### config.mk
export PLATFORM = asap7
export DESIGN_NAME = hilo_muldiv_unit
export DESIGN_NICKNAME = d
export VERILOG_FILES = /design/src/rtl/hilo_muldiv_unit.sv
export SDC_FILE = /design/constraint.sdc
export NUM_CORES = 1
export LEC_CHECK = 0
export BUFFER_PORTS_ARGS = -buffer_cell BUFx2_ASAP7_75t_R
export CORE_ASPECT_RATIO = 1.2
export CORE_MARGIN = 1
export CORE_UTILIZATION = 55
export CORNER = BC
export CTS_CLUSTER_DIAMETER = 10
export DETAILED_ROUTE_END_ITERATION = 8
export GPL_TIMING_DRIVEN = 0
export PLACE_DENSITY = 0.76
export SYNTH_ARGS = -nofsm -noshare
export SYNTH_HDL_FRONTEND = slang
export SYNTH_SLANG_ARGS = --single-unit
export TNS_END_PERCENT = 30
### constraint.sdc
# times in ps, capacitances in fF
create_clock -name clk -period 450 [get_ports clk]
set_input_delay 67.5 -clock clk [delete_from_list [all_inputs] [get_ports clk]]
set_output_delay 67.5 -clock clk [all_outputs]
set_load 1 [all_outputs]
### src/rtl/hilo_muldiv_unit.sv
// hilo_muldiv_unit: iterative multiply/divide unit that owns the HI/LO register pair.
//   clk, reset          : clock, synchronous active-high reset
//   op_valid, op_code   : issue from EX (00 MULT, 01 MULTU, 10 DIV, 11 DIVU)
//   rs_val, rt_val      : multiplicand/dividend, multiplier/divisor
//   wb_hi_we, wb_lo_we  : MTHI/MTLO writes from WB carrying wb_data
//   id_reads_hilo       : ID holds an instruction touching HI/LO
//   hi_out, lo_out      : bypassed HI/LO toward ID
//   busy, done          : operation in flight / one-cycle completion pulse
//   stall_req           : freeze IF/ID/EX
module hilo_muldiv_unit #(
   parameter int XLEN            = 32,
   parameter int STEPS_PER_CYCLE = 1
) (
   input  logic            clk,
   input  logic            reset,
   input  logic            op_valid,
   input  logic [1:0]      op_code,
   input  logic [XLEN-1:0] rs_val,
   input  logic [XLEN-1:0] rt_val,
   input  logic            wb_hi_we,
   input  logic            wb_lo_we,
   input  logic [XLEN-1:0] wb_data,
   input  logic            id_reads_hilo,
   output logic [XLEN-1:0] hi_out,
   output logic [XLEN-1:0] lo_out,
   output logic            busy,
   output logic            done,
   output logic            stall_req
);
   localparam int N  = XLEN / STEPS_PER_CYCLE;
   localparam int CW = $clog2(N + 1);
   typedef enum logic [1:0] {IDLE, CALC, FIX} state_t;
   state_t            state_q, state_d;
   logic [CW-1:0]     cnt_q, cnt_d;
   logic [XLEN-1:0]   m_q, m_d, hi_q, hi_d, lo_q, lo_d;
   logic [2*XLEN-1:0] p_q, p_d, p_step, prod;
   logic              div_q, div_d, neg_q, neg_d, rneg_q, rneg_d, done_q, done_d;
   logic              sgn;
   logic [XLEN-1:0]   abs_rs, abs_rt, quo, rem, res_hi, res_lo;
   // One step on {upper,lower}. Multiply: shift-add with the multiplier in
   // the low half. Divide: restoring step with remainder high, quotient low.
   function automatic logic [2*XLEN-1:0] step(input logic [2*XLEN-1:0] p,
                                              input logic [XLEN-1:0] m,
                                              input logic dv);
      logic [XLEN:0] s, d;
      s = {1'b0, p[2*XLEN-1:XLEN]} + (p[0] ? {1'b0, m} : '0);
      d = p[2*XLEN-1:XLEN-1] - {1'b0, m};
      step = !dv ? {s, p[XLEN-1:1]}
           : d[XLEN] ? {p[2*XLEN-2:0], 1'b0}
           : {d[XLEN-1:0], p[XLEN-2:0], 1'b1};
   endfunction
   assign sgn    = ~op_code[0];
   assign abs_rs = (sgn & rs_val[XLEN-1]) ? -rs_val : rs_val;
   assign abs_rt = (sgn & rt_val[XLEN-1]) ? -rt_val : rt_val;
   always_comb begin
      p_step = p_q;
      for (int i = 0; i < STEPS_PER_CYCLE; i++) p_step = step(p_step, m_q, div_q);
   end
   // Sign fix-up. A zero divisor leaves the remainder equal to |rs|, so the
   // remainder sign correction already restores rs; only LO needs overriding.
   assign prod   = neg_q ? -p_q : p_q;
   assign quo    = p_q[XLEN-1:0];
   assign rem    = p_q[2*XLEN-1:XLEN];
   assign res_lo = !div_q ? prod[XLEN-1:0] : (m_q == '0) ? '1 : neg_q ? -quo : quo;
   assign res_hi = !div_q ? prod[2*XLEN-1:XLEN] : rneg_q ? -rem : rem;
   always_comb begin
      state_d = state_q;
      cnt_d   = cnt_q;
      m_d     = m_q;
      p_d     = p_q;
      div_d   = div_q;
      neg_d   = neg_q;
      rneg_d  = rneg_q;
      done_d  = 1'b0;
      hi_d    = wb_hi_we ? wb_data : hi_q;
      lo_d    = wb_lo_we ? wb_data : lo_q;
      case (state_q)
         IDLE: if (op_valid) begin
            div_d   = op_code[1];
            m_d     = op_code[1] ? abs_rt : abs_rs;
            p_d     = {{XLEN{1'b0}}, op_code[1] ? abs_rs : abs_rt};
            neg_d   = sgn & (rs_val[XLEN-1] ^ rt_val[XLEN-1]);
            rneg_d  = sgn & rs_val[XLEN-1];
            cnt_d   = '0;
            state_d = CALC;
         end
         CALC: begin
            p_d     = p_step;
            cnt_d   = cnt_q + 1'b1;
            state_d = (cnt_q == CW'(N - 1)) ? FIX : CALC;
         end
         FIX: begin
            hi_d    = res_hi;
            lo_d    = res_lo;
            done_d  = 1'b1;
            state_d = IDLE;
         end
         default: state_d = IDLE;
      endcase
   end
   always_ff @(posedge clk) begin
      if (reset) begin
         state_q <= IDLE;
         cnt_q   <= '0;
         m_q     <= '0;
         p_q     <= '0;
         div_q   <= 1'b0;
         neg_q   <= 1'b0;
         rneg_q  <= 1'b0;
         hi_q    <= '0;
         lo_q    <= '0;
         done_q  <= 1'b0;
      end else begin
         state_q <= state_d;
         cnt_q   <= cnt_d;
         m_q     <= m_d;
         p_q     <= p_d;
         div_q   <= div_d;
         neg_q   <= neg_d;
         rneg_q  <= rneg_d;
         hi_q    <= hi_d;
         lo_q    <= lo_d;
         done_q  <= done_d;
      end
   end
   assign busy      = state_q != IDLE;
   assign done      = done_q;
   assign stall_req = busy & (op_valid | id_reads_hilo);
   assign hi_out    = wb_hi_we ? wb_data : hi_q;
   assign lo_out    = wb_lo_we ? wb_data : lo_q;
endmodule

After elaboration in Yosys (flattened, before gate mapping):

Index checks and enable logic that the tools add are counted.

* bits in registers: 172
* input bits: 104
* output and inout bits: 67
* word-level logic and storage cells: 60

* $add $sub $neg: 8
* equality and inequality tests: 4
* mux-type cells: 25
* bitwise operators: 7
* reduce and logical (&&, ||, !) cells: 6

Operators by type and width (count)
* $mux W32: 14
* $mux W64: 4
* $neg A32 Y32: 4
* $pmux W64 S2: 1
* $neg A64 Y64: 1
* $add A32 B32 Y33: 1
* $sub A33 B32 Y33: 1
* $logic_not A32 Y1: 1
* $pmux W6 S2: 1
* $add A6 B1 Y6 const B: 1
* $eq A6 B5 Y1 const B: 1
* $mux W6: 1
* $and A1 B1 Y1: 4
* $mux W2: 2
* $pmux W2 S2: 1
* $reduce_and A2 Y1: 2
* $reduce_bool A2 Y1: 2
* $eq A2 B1 Y1 const B: 1
* $eq A2 B2 Y1 const B: 1
* $logic_not A2 Y1: 1
* $ne A2 B2 Y1 const B: 1
* $mux W1: 1
* $not A1 Y1: 1
* $or A1 B1 Y1: 1
* $xor A1 B1 Y1: 1

Logic depth before layout (Yosys ltp):

Gate-level depths: netlist of run 1.

* depth after elaboration: 6
* gate-level depth with buffers: 17

Worst setup path before layout of run 1:

Ideal clock, no wire load.

* path kind: reg-to-reg
* start point: register p_q[0]
* end point: register p_q[51]
* setup time: 7.9 ps
* arrival time: 424.1 ps
* slack: 18.0 ps
* stages on the path, launching flop included: 18
* path buffers: 6
* clock period less this slack: 432.0 ps
* path through: DFFHQNx1 > BUFx3 > BUFx2 > BUFx2 > BUFx2 > BUFx2 > BUFx2 > OR2x2 > FAx1 > OA21x2 > AO32x1 > OR3x1 > AO21x1 > AO221x1 > AOI21x1 > XNOR2x2 > AO32x1 > AO21x1

* longest elaborated chain between the ends: 4

Ends and longest elaborated chain
* from (decl): line 36 `logic [2*XLEN-1:0] p_q, p_d, p_step, prod;`
* from (signal assigned): line 117 `p_q <= p_d;`
* $mux W32: line 46 `s = {1'b0, p[2*XLEN-1:XLEN]} + (p[0] ? {1'b0, m} : '0);`
* $add A32 B32 Y33: line 46
* $mux W64: line 48 `step = !dv ? {s, p[XLEN-1:1]}`
* $pmux W64 S2: line 77 `case (state_q)`

No other way between the ends.
A chain may end at the register's enable or synchronous reset.

Final worst setup path of run 1:

* start point: register m_q[0]
* end point: register p_q[52]

* longest elaborated chain between the ends: 4

Ends and longest elaborated chain
* from (decl): line 35 `logic [XLEN-1:0] m_q, m_d, hi_q, hi_d, lo_q, lo_d;`
* from (signal assigned): line 116 `m_q <= m_d;`
* $sub A33 B32 Y33 / $mux W32 (equally long branches): line 47, 46
* $mux W64 / $add A32 B32 Y33 (equally long branches): line 49, 46
* $mux W64 *: line 48
* $pmux W64 S2 *: line 77

Mark *: on every way between the ends. The rest lies on a longest branch, timed or not.

==> summary.md, run 1 <==
| Metric | Value |
|---|---|
| Die Span Y | 26.73 um |
| Final ANT Viol Nets | 0 |
| Synth Register Bits | 172 |
| Wirelength per Cell | 3.154 um |
| Post-synth top cells | AO21x1 (230), XNOR2x2 (209), BUFx2 (197) |
| Tcrit/Tclk final | 92.94% |
| Postcts setup bufs | 0 |
| Port bufs | 168 |
| Critical path type | reg2reg |
| Slew headroom | 57.44% |
| Row Count | 91 |
| YS warnings | 1 |
| Cts bufs inserted | 17 |
| Register area share after synthesis | 17.90% |
| CP required | 503 ps |
| Pre-antenna DRT Iters | 5 |
| Placed inst area | 297.8 um^2 |
| Design Area, Final | 306.3 um^2 |
| Cell Count, Final, Fillers Out | 2784 |
| Clk root buf | BUFx8 |
| Core area | 505.5 um^2 |
| Gate Count Post-Synth | 2406 |
| # placed instances | 2756 |
| CTS Hold Bufs | 0 |
| All-layer global routing usage | 17.22% |
| Via Count | 24938 |
| Synth Cell Area | 280.2 um^2 |
| Post-synth top area share | 17.90% |
| Nets | 2695 |
| N_diodes | 0 |
| Area of the multi-input gates | 207.9 um^2 |
| Place WS | -56.50 ps |
| Total Wirelength | 8781 um |
| Crit. End Element | flop |
| Setup TNS Final | 0 ps |
| Crit Path Max Fanout | 10 |
| RSZ-0062 raised after global routing | false |
| Clock Sinks | 172 |
| Die ar. | 604.1 um^2 |
| Layout area overhead | 9.324% |
| Worst-Skew Late Latency | 68 ps |
| Htree depth | 4 |
| Max frequency | 2.391 GHz |
| Most frequent cell after synthesis | AO21x1 |
| Syn Nets | 2512 |
| Worst-path clk slew | 13 ps |
| Vias per std cell | 8.958 |
| Storage element area | 50.16 um^2 |
| Worst slew pin tran | 136.2 ps |
| Vias in the first global route | 21986 |
| DRC viols | 0 |
| Final setup violation count | 0 |
| CTS tree | done |
| CTS Buffer Depth | 2 |
| Final WS setup | 31.79 ps |
| VDD IR max | 4.656 mV |
| GPL Wtd Cong | 0.6551 |
| Fin crit period | 418.2 ps |
| Initial Util | 55.43% |
| Number of fill cells | 2809 |
| Proportion of layout cells with a drive suffix above 1 | 47.89% |
| Initial drt markers | 700 |
| Worst hold path class | in2reg |
| CP arrival | 471 ps |
| Overflow after GRT | 0 |
| Ys async rst share | 0% |
| DIE WIDTH | 22.60 um |
| Most used DFF post-synth | DFFHQNx1 |
| Worst setup SP type | flop |
| Slew Limit Fails | 0 |
| Cell taking the most area after synthesis | DFFHQNx1 |
| Final Hold Viols | 0 |
| Max Cap Viol | 0 |
| Syn Area/Cell | 0.1165 um^2 |
| Cts repair resizes | 0 |
| Fin Clk Skew | 11.16 ps |
| I/O pins | 171 |
| Leakage | 221.7 nW |
| Synth top area cells | DFFHQNx1 (18%), XNOR2x2 (12%), AO21x1 (7.2%) |
| Power per Cell Area | 7641 mW/mm^2 |
| First-pass GRT wire length | 12720 um |
| Largest net degree at the start of global routing | 38 |
| Hpwl dp | 7210 um |
| Synth cell types | 45 |
| Status | finished, final reports clean |
critical path: stages, from the launching register on:
cell	delay, ps
DFFHQNx1	50
INVx1	22
AND2x2	19
FAx1	19
MAJx2	27
OA21x2	20
AO21x1	24
NAND3x1	30
AOI21x1	20
OR3x1	39
NAND2x1	41
BUFx2	40
AND4x1	28
OA31x2	20
layer usage:
metal	part of all wire (%)	GRT usage, %	routed length [um]	vias up
M7	0	0	0	-
M6	0.11	0	10	0
M5	5.6	5.926	488	18
M4	13	4.622	1151	377
M3	51	37.18	4440	2329
M2	31	35.62	2690	13340
M1	-	-	-	8874
per-stage QoR:
| stage | hold slack, ps | total power [mW] | util, % |
|---|---|---|---|
| 6_report | 30.39 | 2.341 | 60.60 |
| 5_1_grt | 29.20 | 2.383 | 60.60 |
| 4_1_cts | 34.44 | 2.327 | 60.62 |
| 3_5_place_dp | 40.95 | 1.603 | 58.91 |
| 3_3_place_gp | 39.89 | 1.595 | 58.91 |
| 2_1_floorplan | 39.32 | 1.434 | - |
power breakdown:
part / internal (mW) / total [mW] / switching [mW]
logic: 0.471 / 0.943 / 0.471
clock network: 0.431 / 0.742 / 0.311
registers: 0.624 / 0.656 / 0.0321
area by class of cell:
type                            instances  area share, %
Buffer                                199          4.783
Clock inverter                         13         0.8757
Sequential cell                       172          16.37
Timing Repair Buffer                  168          3.998
Multi-Input combinational cell       1867          67.87
Clock buffer                           19          2.018
Inverter                              164          2.346
Tap cell                              182          1.732
path summary, 6_finish.rpt:
path,startpoint,endpoint,slack (ps),depth (start not counted)
setup / recovery,m_q[0]$_SDFFE_PP0P_,p_q[52]$_SDFFE_PP0P_,32,13
hold / removal,wb_data[29],hi_q[29]$_SDFF_PP0_,30,3
setup reg to reg,m_q[0]$_SDFFE_PP0P_,p_q[52]$_SDFFE_PP0P_,32,13
hold reg to reg,cnt_q[5]$_SDFFE_PP0P_,state_q[1]$_SDFFE_PP0P_,41,1
flip-flops by register name, summed over array words and instances (netlist names):
name and count:
hi_q 32, state_q 2, div_q 1, done 1, p_q 64, m_q 32
cnt_q 6, rneg_q 1, lo_q 32, neg_q 1
cells in the final DEF, fill, tap and decap left out, types with 25 or more instances in the layout:
cell,synthesis,layout
AND2x2,152,152
AND3x1,87,87
AND4x1,49,49
AO21x1,230,230
AO221x1,40,40
AO32x1,39,39
AOI21x1,30,30
BUFx2,197,361
DFFHQNx1,172,172
INVx1,163,163
MAJx2,35,35
NAND2x1,179,179
NOR2x1,127,127
OA211x2,166,166
OA21x2,116,116
OAI21x1,29,29
OR2x2,74,74
OR3x1,89,89
OR4x1,25,25
XNOR2x2,209,209
XOR2x2,48,48
cell families (layout without fill, tap and decap cells):
logic type                 Yosys count  in the layout  synth area share [%]
AOI/OAI and AO/OA                  755            755                 31.12
xor gates and xnor gates           257            257                 14.71
adders and majority gates           37             37                 1.785
buffers and inverters              367            563                 7.898
DFF                                172            172                 17.90
and+or+nand+nor                    818            818                 26.59
Power figures use the tool's default switching activity.
==> run 2, diff against run 1 <==
--- a/config.mk
+++ b/config.mk
@@ -8,12 +8,11 @@
 export BUFFER_PORTS_ARGS = -buffer_cell BUFx2_ASAP7_75t_R
 export CORE_ASPECT_RATIO = 1.2
 export CORE_MARGIN = 1
-export CORE_UTILIZATION = 55
+export CORE_UTILIZATION = 45
 export CORNER = BC
 export CTS_CLUSTER_DIAMETER = 10
 export DETAILED_ROUTE_END_ITERATION = 8
 export GPL_TIMING_DRIVEN = 0
-export PLACE_DENSITY = 0.76
 export SYNTH_ARGS = -nofsm -noshare
 export SYNTH_HDL_FRONTEND = slang
 export SYNTH_SLANG_ARGS = --single-unit
==> run 2 against run 1 <==
Sequential cell count unchanged; design area grew 0.15%; die area grew 20%; combinational power grew 0.5%; final cell count up 0.65%; critical path depth unchanged; clock skew grew 5.1 ps; wire length grew 7.5%; register-to-register slack gained 4 ps; largest power group unchanged.
==> summary.md, run 2 (same netlist as run 1, synthesis figures left out) <==
| Metric | Value |
|---|---|
| Status | finished, final reports clean |
| Max Cap Viol | 0 (unchanged) |
| N_diodes | 0 (unchanged) |
| Cell Count, Final, Fillers Out | 2802 (+0.65%) |
| DRC viols | 0 (unchanged) |
| GPL Wtd Cong | 0.6752 (+3.1%) |
| Power per Cell Area | 7610 mW/mm^2 (-0.41%) |
| Fin crit period | 414.2 ps (-4.015 ps) |
| Final Hold Viols | 0 (unchanged) |
| CTS Buffer Depth | 2 (unchanged) |
| Total Wirelength | 9440 um (+7.5%) |
| Core area | 613.8 um^2 (+21%) |
| Slew Limit Fails | 0 (unchanged) |
| CTS Hold Bufs | 0 (unchanged) |
| Fin Clk Skew | 16.30 ps (+5.143 ps) |
| Cts repair resizes | 0 (unchanged) |
| Tcrit/Tclk final | 92.04% (-0.89 points) |
| Die ar. | 726.9 um^2 (+20%) |
| Cts bufs inserted | 17 (unchanged) |
| Layout area overhead | 9.491% |
| Critical path type | reg2reg |
| Via Count | 24818 (-0.48%) |
| Row Count | 100 (+9.9%) |
| CP required | 503 ps (about the same) |
| Vias in the first global route | 21546 (-2.0%) |
| Worst-path clk slew | 12 ps (about the same) |
| Htree depth | 4 (unchanged) |
| Max FFs per register | 64 (unchanged) |
| Worst-Skew Late Latency | 71 ps (+3 ps) |
| CP arrival | 467 ps (-4 ps) |
| Hold Worst Slack | 27.68 ps (-2.704 ps) |
| VDD IR max | 5.097 mV (+9.5%) |
| Proportion of layout cells with a drive suffix above 1 | 47.89% (unchanged) |
| Postcts setup bufs | 0 (unchanged) |
| Wirelength per Cell | 3.369 um (+6.8%) |
| Worst slew pin tran | 171.8 ps (+35.66 ps) |
| I/O pins | 171 (unchanged) |
| Pre-antenna DRT Iters | 4 (-1) |
| Final setup violation count | 0 (unchanged) |
| Max frequency | 2.414 GHz (+0.97%) |
| Leakage | 221.5 nW (about the same) |
| Initial Util | 45.65% (-9.8 points) |
| Crit. End Element | flop |
| Most common cell after layout, fill and taps aside | BUFx2 |
| Largest register by flop count | p_q |
| Slew headroom | 46.30% (-11 points) |
| Number of fill cells | 3411 (+21%) |
| Worst hold path class | in2reg |
| First-pass GRT wire length | 13290 um (+4.5%) |
| Most frequent cells in the layout | BUFx2 (361), AO21x1 (230), XNOR2x2 (209), NAND2x1 (179), DFFHQNx1 (172) |
| DIE WIDTH | 24.78 um (+9.6%) |
| Nets | 2695 (unchanged) |
| Total Power | 2.335 mW (-0.26%) |
| Die Span Y | 29.34 um (+9.8%) |
| # placed instances | 2774 (+0.65%) |
| All-layer global routing usage | 15.21% (-2.0 points) |
| Worst setup SP type | flop |
| Overflow after GRT | 0 (unchanged) |
| RSZ-0062 raised after global routing | false |
| CTS tree | done |
| Hpwl dp | 7785 um (+8.0%) |
| Port bufs | 168 (unchanged) |
| Crit Path Max Fanout | 10 (unchanged) |
| Largest net degree at the start of global routing | 38 (unchanged) |
| Final ANT Viol Nets | 0 (unchanged) |
| Vias per std cell | 8.857 (-1.1%) |
| Clock Sinks | 172 (unchanged) |
| Clk root buf | BUFx8 |
| Initial drt markers | 709 (+1.3%) |
[run 2: final cells by class]
type | instances | area [um^2] | area share [%]
buffer | 199 | 14.65 | 4.776
inverter | 164 | 7.188 | 2.343
tap | 200 | 5.832 | 1.901
clock inverter | 13 | 2.829 | 0.9219
multi-input combinational | 1867 | 207.9 | 67.77
timing repair buffer | 168 | 12.25 | 3.992
sequential | 172 | 50.16 | 16.35
clock buffer | 19 | 5.978 | 1.948
[run 2: through the flow]
step | TNS [ps] | instance area (um^2) | util (%) | setup slack [ps]
final | 0 | 306.8 | 49.98 | 35.80
after CTS | 0 | 306.9 | 50.00 | 14.93
after global routing | 0 | 306.8 | 49.98 | 8.207
after detailed placement | -494.9 | 298.3 | 48.60 | -62.88
after floorplan | 0 | 280.2 | - | 18.03
after global placement | -495.6 | 298.3 | 48.60 | -62.86
[run 2: path summary, 6_finish.rpt]
path / cells after the start / slack [ps] / endpoint / startpoint
setup / recovery: 13 / 36 / p_q[52]$_SDFFE_PP0P_ / m_q[0]$_SDFFE_PP0P_
hold / removal: 3 / 28 / hi_q[25]$_SDFF_PP0_ / wb_data[25]
setup reg to reg: 13 / 36 / p_q[52]$_SDFFE_PP0P_ / m_q[0]$_SDFFE_PP0P_
hold reg to reg: 1 / 42 / state_q[1]$_SDFFE_PP0P_ / cnt_q[5]$_SDFFE_PP0P_
[run 2: worst max-delay path, stage by stage, from the launching register on]
cell and delay, ps:
DFFHQNx1 49, INVx1 22, AND2x2 19, FAx1 19, MAJx2 27, OA21x2 21, AO21x1 24, NAND3x1 29
AOI21x1 19, OR3x1 38, NAND2x1 39, BUFx2 40, AND4x1 28, OA31x2 20
[run 2: where the power goes]
| part | internal, mW | total [mW] | switching [mW] |
|---|---|---|---|
| Sequential | 0.624 | 0.656 | 0.0322 |
| Clock | 0.417 | 0.731 | 0.313 |
| Combinational | 0.472 | 0.948 | 0.476 |
[run 2: metal layers]
metal	GRT usage (%)	wire (um)	up-vias	part of all wire (%)
M7	0	1	-	0.011
M6	0	0	2	0
M1	-	-	8874	-
M5	4.029	359	4	3.8
M4	3.537	935	280	9.9
M2	32.56	3290	13709	35
M3	33.26	4853	1949	51
==> run 3, diff against run 2 <==
--- a/config.mk
+++ b/config.mk
@@ -13,6 +13,7 @@
 export CTS_CLUSTER_DIAMETER = 10
 export DETAILED_ROUTE_END_ITERATION = 8
 export GPL_TIMING_DRIVEN = 0
+export SETUP_SLACK_MARGIN = 40.0
 export SYNTH_ARGS = -nofsm -noshare
 export SYNTH_HDL_FRONTEND = slang
 export SYNTH_SLANG_ARGS = --single-unit
==> constraint.sdc (replaced) <==
# times in ps, capacitances in fF
create_clock -name clk -period 440 [get_ports clk]
set_input_delay 66 -clock clk [delete_from_list [all_inputs] [get_ports clk]]
set_output_delay 66 -clock clk [all_outputs]
set_load 1 [all_outputs]
==> run 3 against run 2 <==
Register-to-register slack improved by 7 ps; largest power group unchanged; non-clock buffer count increased by 16; design area increased by 0.79%; global-route usage increased by 0.22 points; power increased by 3.0%; maximum frequency increased by 4.2%; critical endpoint is now p_q[43]$_SDFFE_PP0P_; critical path type unchanged; clock skew decreased by 2.4 ps; via count increased by 0.80%; first-iteration DRC count decreased by 8.0%; combinational power increased by 3.9%; sequential power increased by 2%; hold slack improved by 0.83 ps.
==> summary.md, run 3 (same netlist as run 1, synthesis figures left out) <==
| Metric | Value |
|---|---|
| Wirelength per Cell | 3.408 um (+1.1%) |
| Pre-antenna DRT Iters | 7 (+3) |
| Max Cap Viol | 0 (unchanged) |
| Final Hold Viols | 0 (unchanged) |
| Crit Path Max Fanout | 10 (unchanged) |
| Tcrit/Tclk final | 90.36% (-1.7 points) |
| Worst-path cell chain | BUFx2 -> AND2x2 -> FAx1 -> MAJx2 -> OA21x2 -> AO21x1 -> NAND3x1 -> AO21x1 -> AO21x1 -> BUFx2 -> AND3x1 -> AND4x1 -> OA31x2 |
| Worst setup SP type | flop |
| Largest net degree at the start of global routing | 19 (-50%) |
| Clock Sinks | 172 (unchanged) |
| Via Count | 25017 (+0.80%) |
| Nets | 2711 (+0.59%) |
| R2R depth | 13 (unchanged) |
| Hold Worst Slack | 28.51 ps (+0.8276 ps) |
| Hpwl dp | 7836 um (+0.65%) |
| Most common cell after layout, fill and taps aside | BUFx2 |
| Reg2reg end | p_q[43]$_SDFFE_PP0P_ |
| Worst slew pin tran | 74.38 ps (-97.47 ps) |
| Max frequency | 2.515 GHz (+4.2%) |
| R2R Path Start | p_q[31]$_SDFFE_PP0P_ |
| Initial Util | 45.65% (unchanged) |
| Layout area overhead | 10.35% |
| Worst hold path class | in2reg |
| Total Power | 2.405 mW (+3.0%) |
| CP endpoint | p_q[43]$_SDFFE_PP0P_ |
| Row Count | 100 (unchanged) |
| Clk root buf | BUFx8 |
| Final setup violation count | 0 (unchanged) |
| Final WS setup | 42.42 ps (+6.612 ps) |
| CTS Buffer Depth | 2 (unchanged) |
| Cts bufs inserted | 17 (unchanged) |
| Port bufs | 168 (unchanged) |
| Vias in the first global route | 21509 (-0.17%) |
| Total Wirelength | 9603 um (+1.7%) |
| Critical path type | reg2reg |
| Worst-path clk slew | 13 ps (about the same) |
| Final ANT Viol Nets | 0 (unchanged) |
| CTS tree | done |
| RSZ-0062 raised after global routing | true |
| Slew headroom | 76.76% (+30 points) |
| Crit path max-delay family | compound AO/OA/AOI/OAI gates |
| CP dominant cell by count | AO21x1 |
| Max FFs per register | 64 (unchanged) |
| DIE WIDTH | 24.78 um (unchanged) |
| Place WS | -25.78 ps (+37.10 ps) |
| CP arrival | 448 ps (-18 ps) |
| Setup TNS Final | 0 ps (unchanged) |
| CP required | 491 ps (-12 ps) |
| Power per Cell Area | 7777 mW/mm^2 (+2.2%) |
| Initial drt markers | 652 (-8.0%) |
| Proportion of layout cells with a drive suffix above 1 | 48.40% (+0.51 points) |
| Most frequent cells in the layout | BUFx2 (360), AO21x1 (228), XNOR2x2 (209), NAND2x1 (177), DFFHQNx1 (172) |
| First-pass GRT wire length | 13430 um (+1.0%) |
| DRC viols | 0 (unchanged) |
| Placed inst area | 298.4 um^2 (about the same) |
| Number of fill cells | 3435 (+0.70%) |
| Die Span Y | 29.34 um (unchanged) |
| All-layer global routing usage | 15.42% (+0.22 points) |
| CP startpoint | p_q[31]$_SDFFE_PP0P_ |
| Core area | 613.8 um^2 (unchanged) |
| VDD IR max | 6.897 mV (+35%) |
| Slew Limit Fails | 0 (unchanged) |
| N_diodes | 0 (unchanged) |
| Crit-path slowest cell | DFFHQNx1 |
| Reg2Reg Setup Slack | 42 ps (+7 ps) |
| Leakage | 225.0 nW (+1.6%) |
| Fin Clk Skew | 13.86 ps (-2.447 ps) |
| Die ar. | 726.9 um^2 (unchanged) |
| Critical path depth in cells | 13 (unchanged) |
| Design Area, Final | 309.2 um^2 (+0.79%) |
| Buf/Inv on CP | 2 (unchanged) |
| Max incr delay on CP | 42 ps (-6 ps) |
| Crit. End Element | flop |
| GPL Wtd Cong | 0.6733 (-0.28%) |
| I/O pins | 171 (unchanged) |
| Worst-Skew Late Latency | 71 ps (about the same) |
| Overflow after GRT | 0 (unchanged) |
| Htree depth | 4 (unchanged) |
| Status | finished, final reports clean |
| Vias per std cell | 8.878 (+0.23%) |
| Largest register by flop count | p_q |
| Fin crit period | 397.6 ps (-16.61 ps) |
run 3: changes by cell type in the layout (fill, tap and decap cells not counted), sizes merged:
cell and delta:
BUF +17, CKINVDC -1
run 3: through the flow:
stage | instances | utilization (%)
2_1_floorplan | 2406 | -
3_3_place_gp | 2774 | 48.62
5_1_grt | 2818 | 50.38
3_5_place_dp | 2774 | 48.62
4_1_cts | 2808 | 50.19
6_report | 2818 | 50.38
run 3: routing by layer:
metal,track usage [%],wire [um],up-vias
M1,-,-,8906
M2,33.18,3356,13917
M3,33.16,4894,1904
M4,3.425,927,278
M5,4.852,416,6
M6,0,0,6
M7,0,9,-
run 3: timing repair:
item | 4_1_cts | 5_1_grt
endpoints found under the hold margin | 0 | 0
setup endpoints to repair | 13 | 14
hold buffers | 0 | 0
gates resized for setup | 18 | 4
setup buffers | 2 | 10
pin swaps | 3 | 8
run 3: power breakdown:
part           total (mW)  internal [mW]  switching [mW]
combinational       0.985          0.493           0.491
clock               0.749          0.429           0.319
sequential          0.671          0.638          0.0331
total                2.40           1.56           0.844
run 3: how the worst min path moves through the flow:
stage | start | to | slack (ps) | depth (start not counted)
2_1_floorplan | cnt_q[5]$_SDFFE_PP0P_ | state_q[1]$_SDFFE_PP0P_ | 39 | 1
3_3_place_gp | cnt_q[5]$_SDFFE_PP0P_ | state_q[1]$_SDFFE_PP0P_ | 40 | 1
3_5_place_dp | cnt_q[5]$_SDFFE_PP0P_ | state_q[1]$_SDFFE_PP0P_ | 41 | 1
4_1_cts | wb_data[25] | hi_q[25]$_SDFF_PP0_ | 27 | 3
5_1_grt | wb_data[25] | hi_q[25]$_SDFF_PP0_ | 27 | 3
6_report | wb_data[25] | hi_q[25]$_SDFF_PP0_ | 29 | 3
run 3: layout make-up:
type	instances	area, um^2	area share (%)
Clock inverter	12	2.654	0.8581
Buffer	203	15.97	5.163
Tap cell	200	5.832	1.886
Sequential cell	172	50.16	16.22
Inverter	164	7.188	2.324
Clock buffer	20	6.051	1.957
Multi-Input combinational cell	1867	208.1	67.29
Timing Repair Buffer	180	13.30	4.300
run 3: worst reg2reg max path: cells and delay by family, from the launching register on:
kind | cells | stage delay [ps]
buffers and inverters | 2 | 68
flip-flops | 1 | 42
AO/OA/AOI/OAI | 5 | 126
adder cells (fa/ha/maj) | 2 | 46
AND/OR/NAND/NOR | 4 | 106
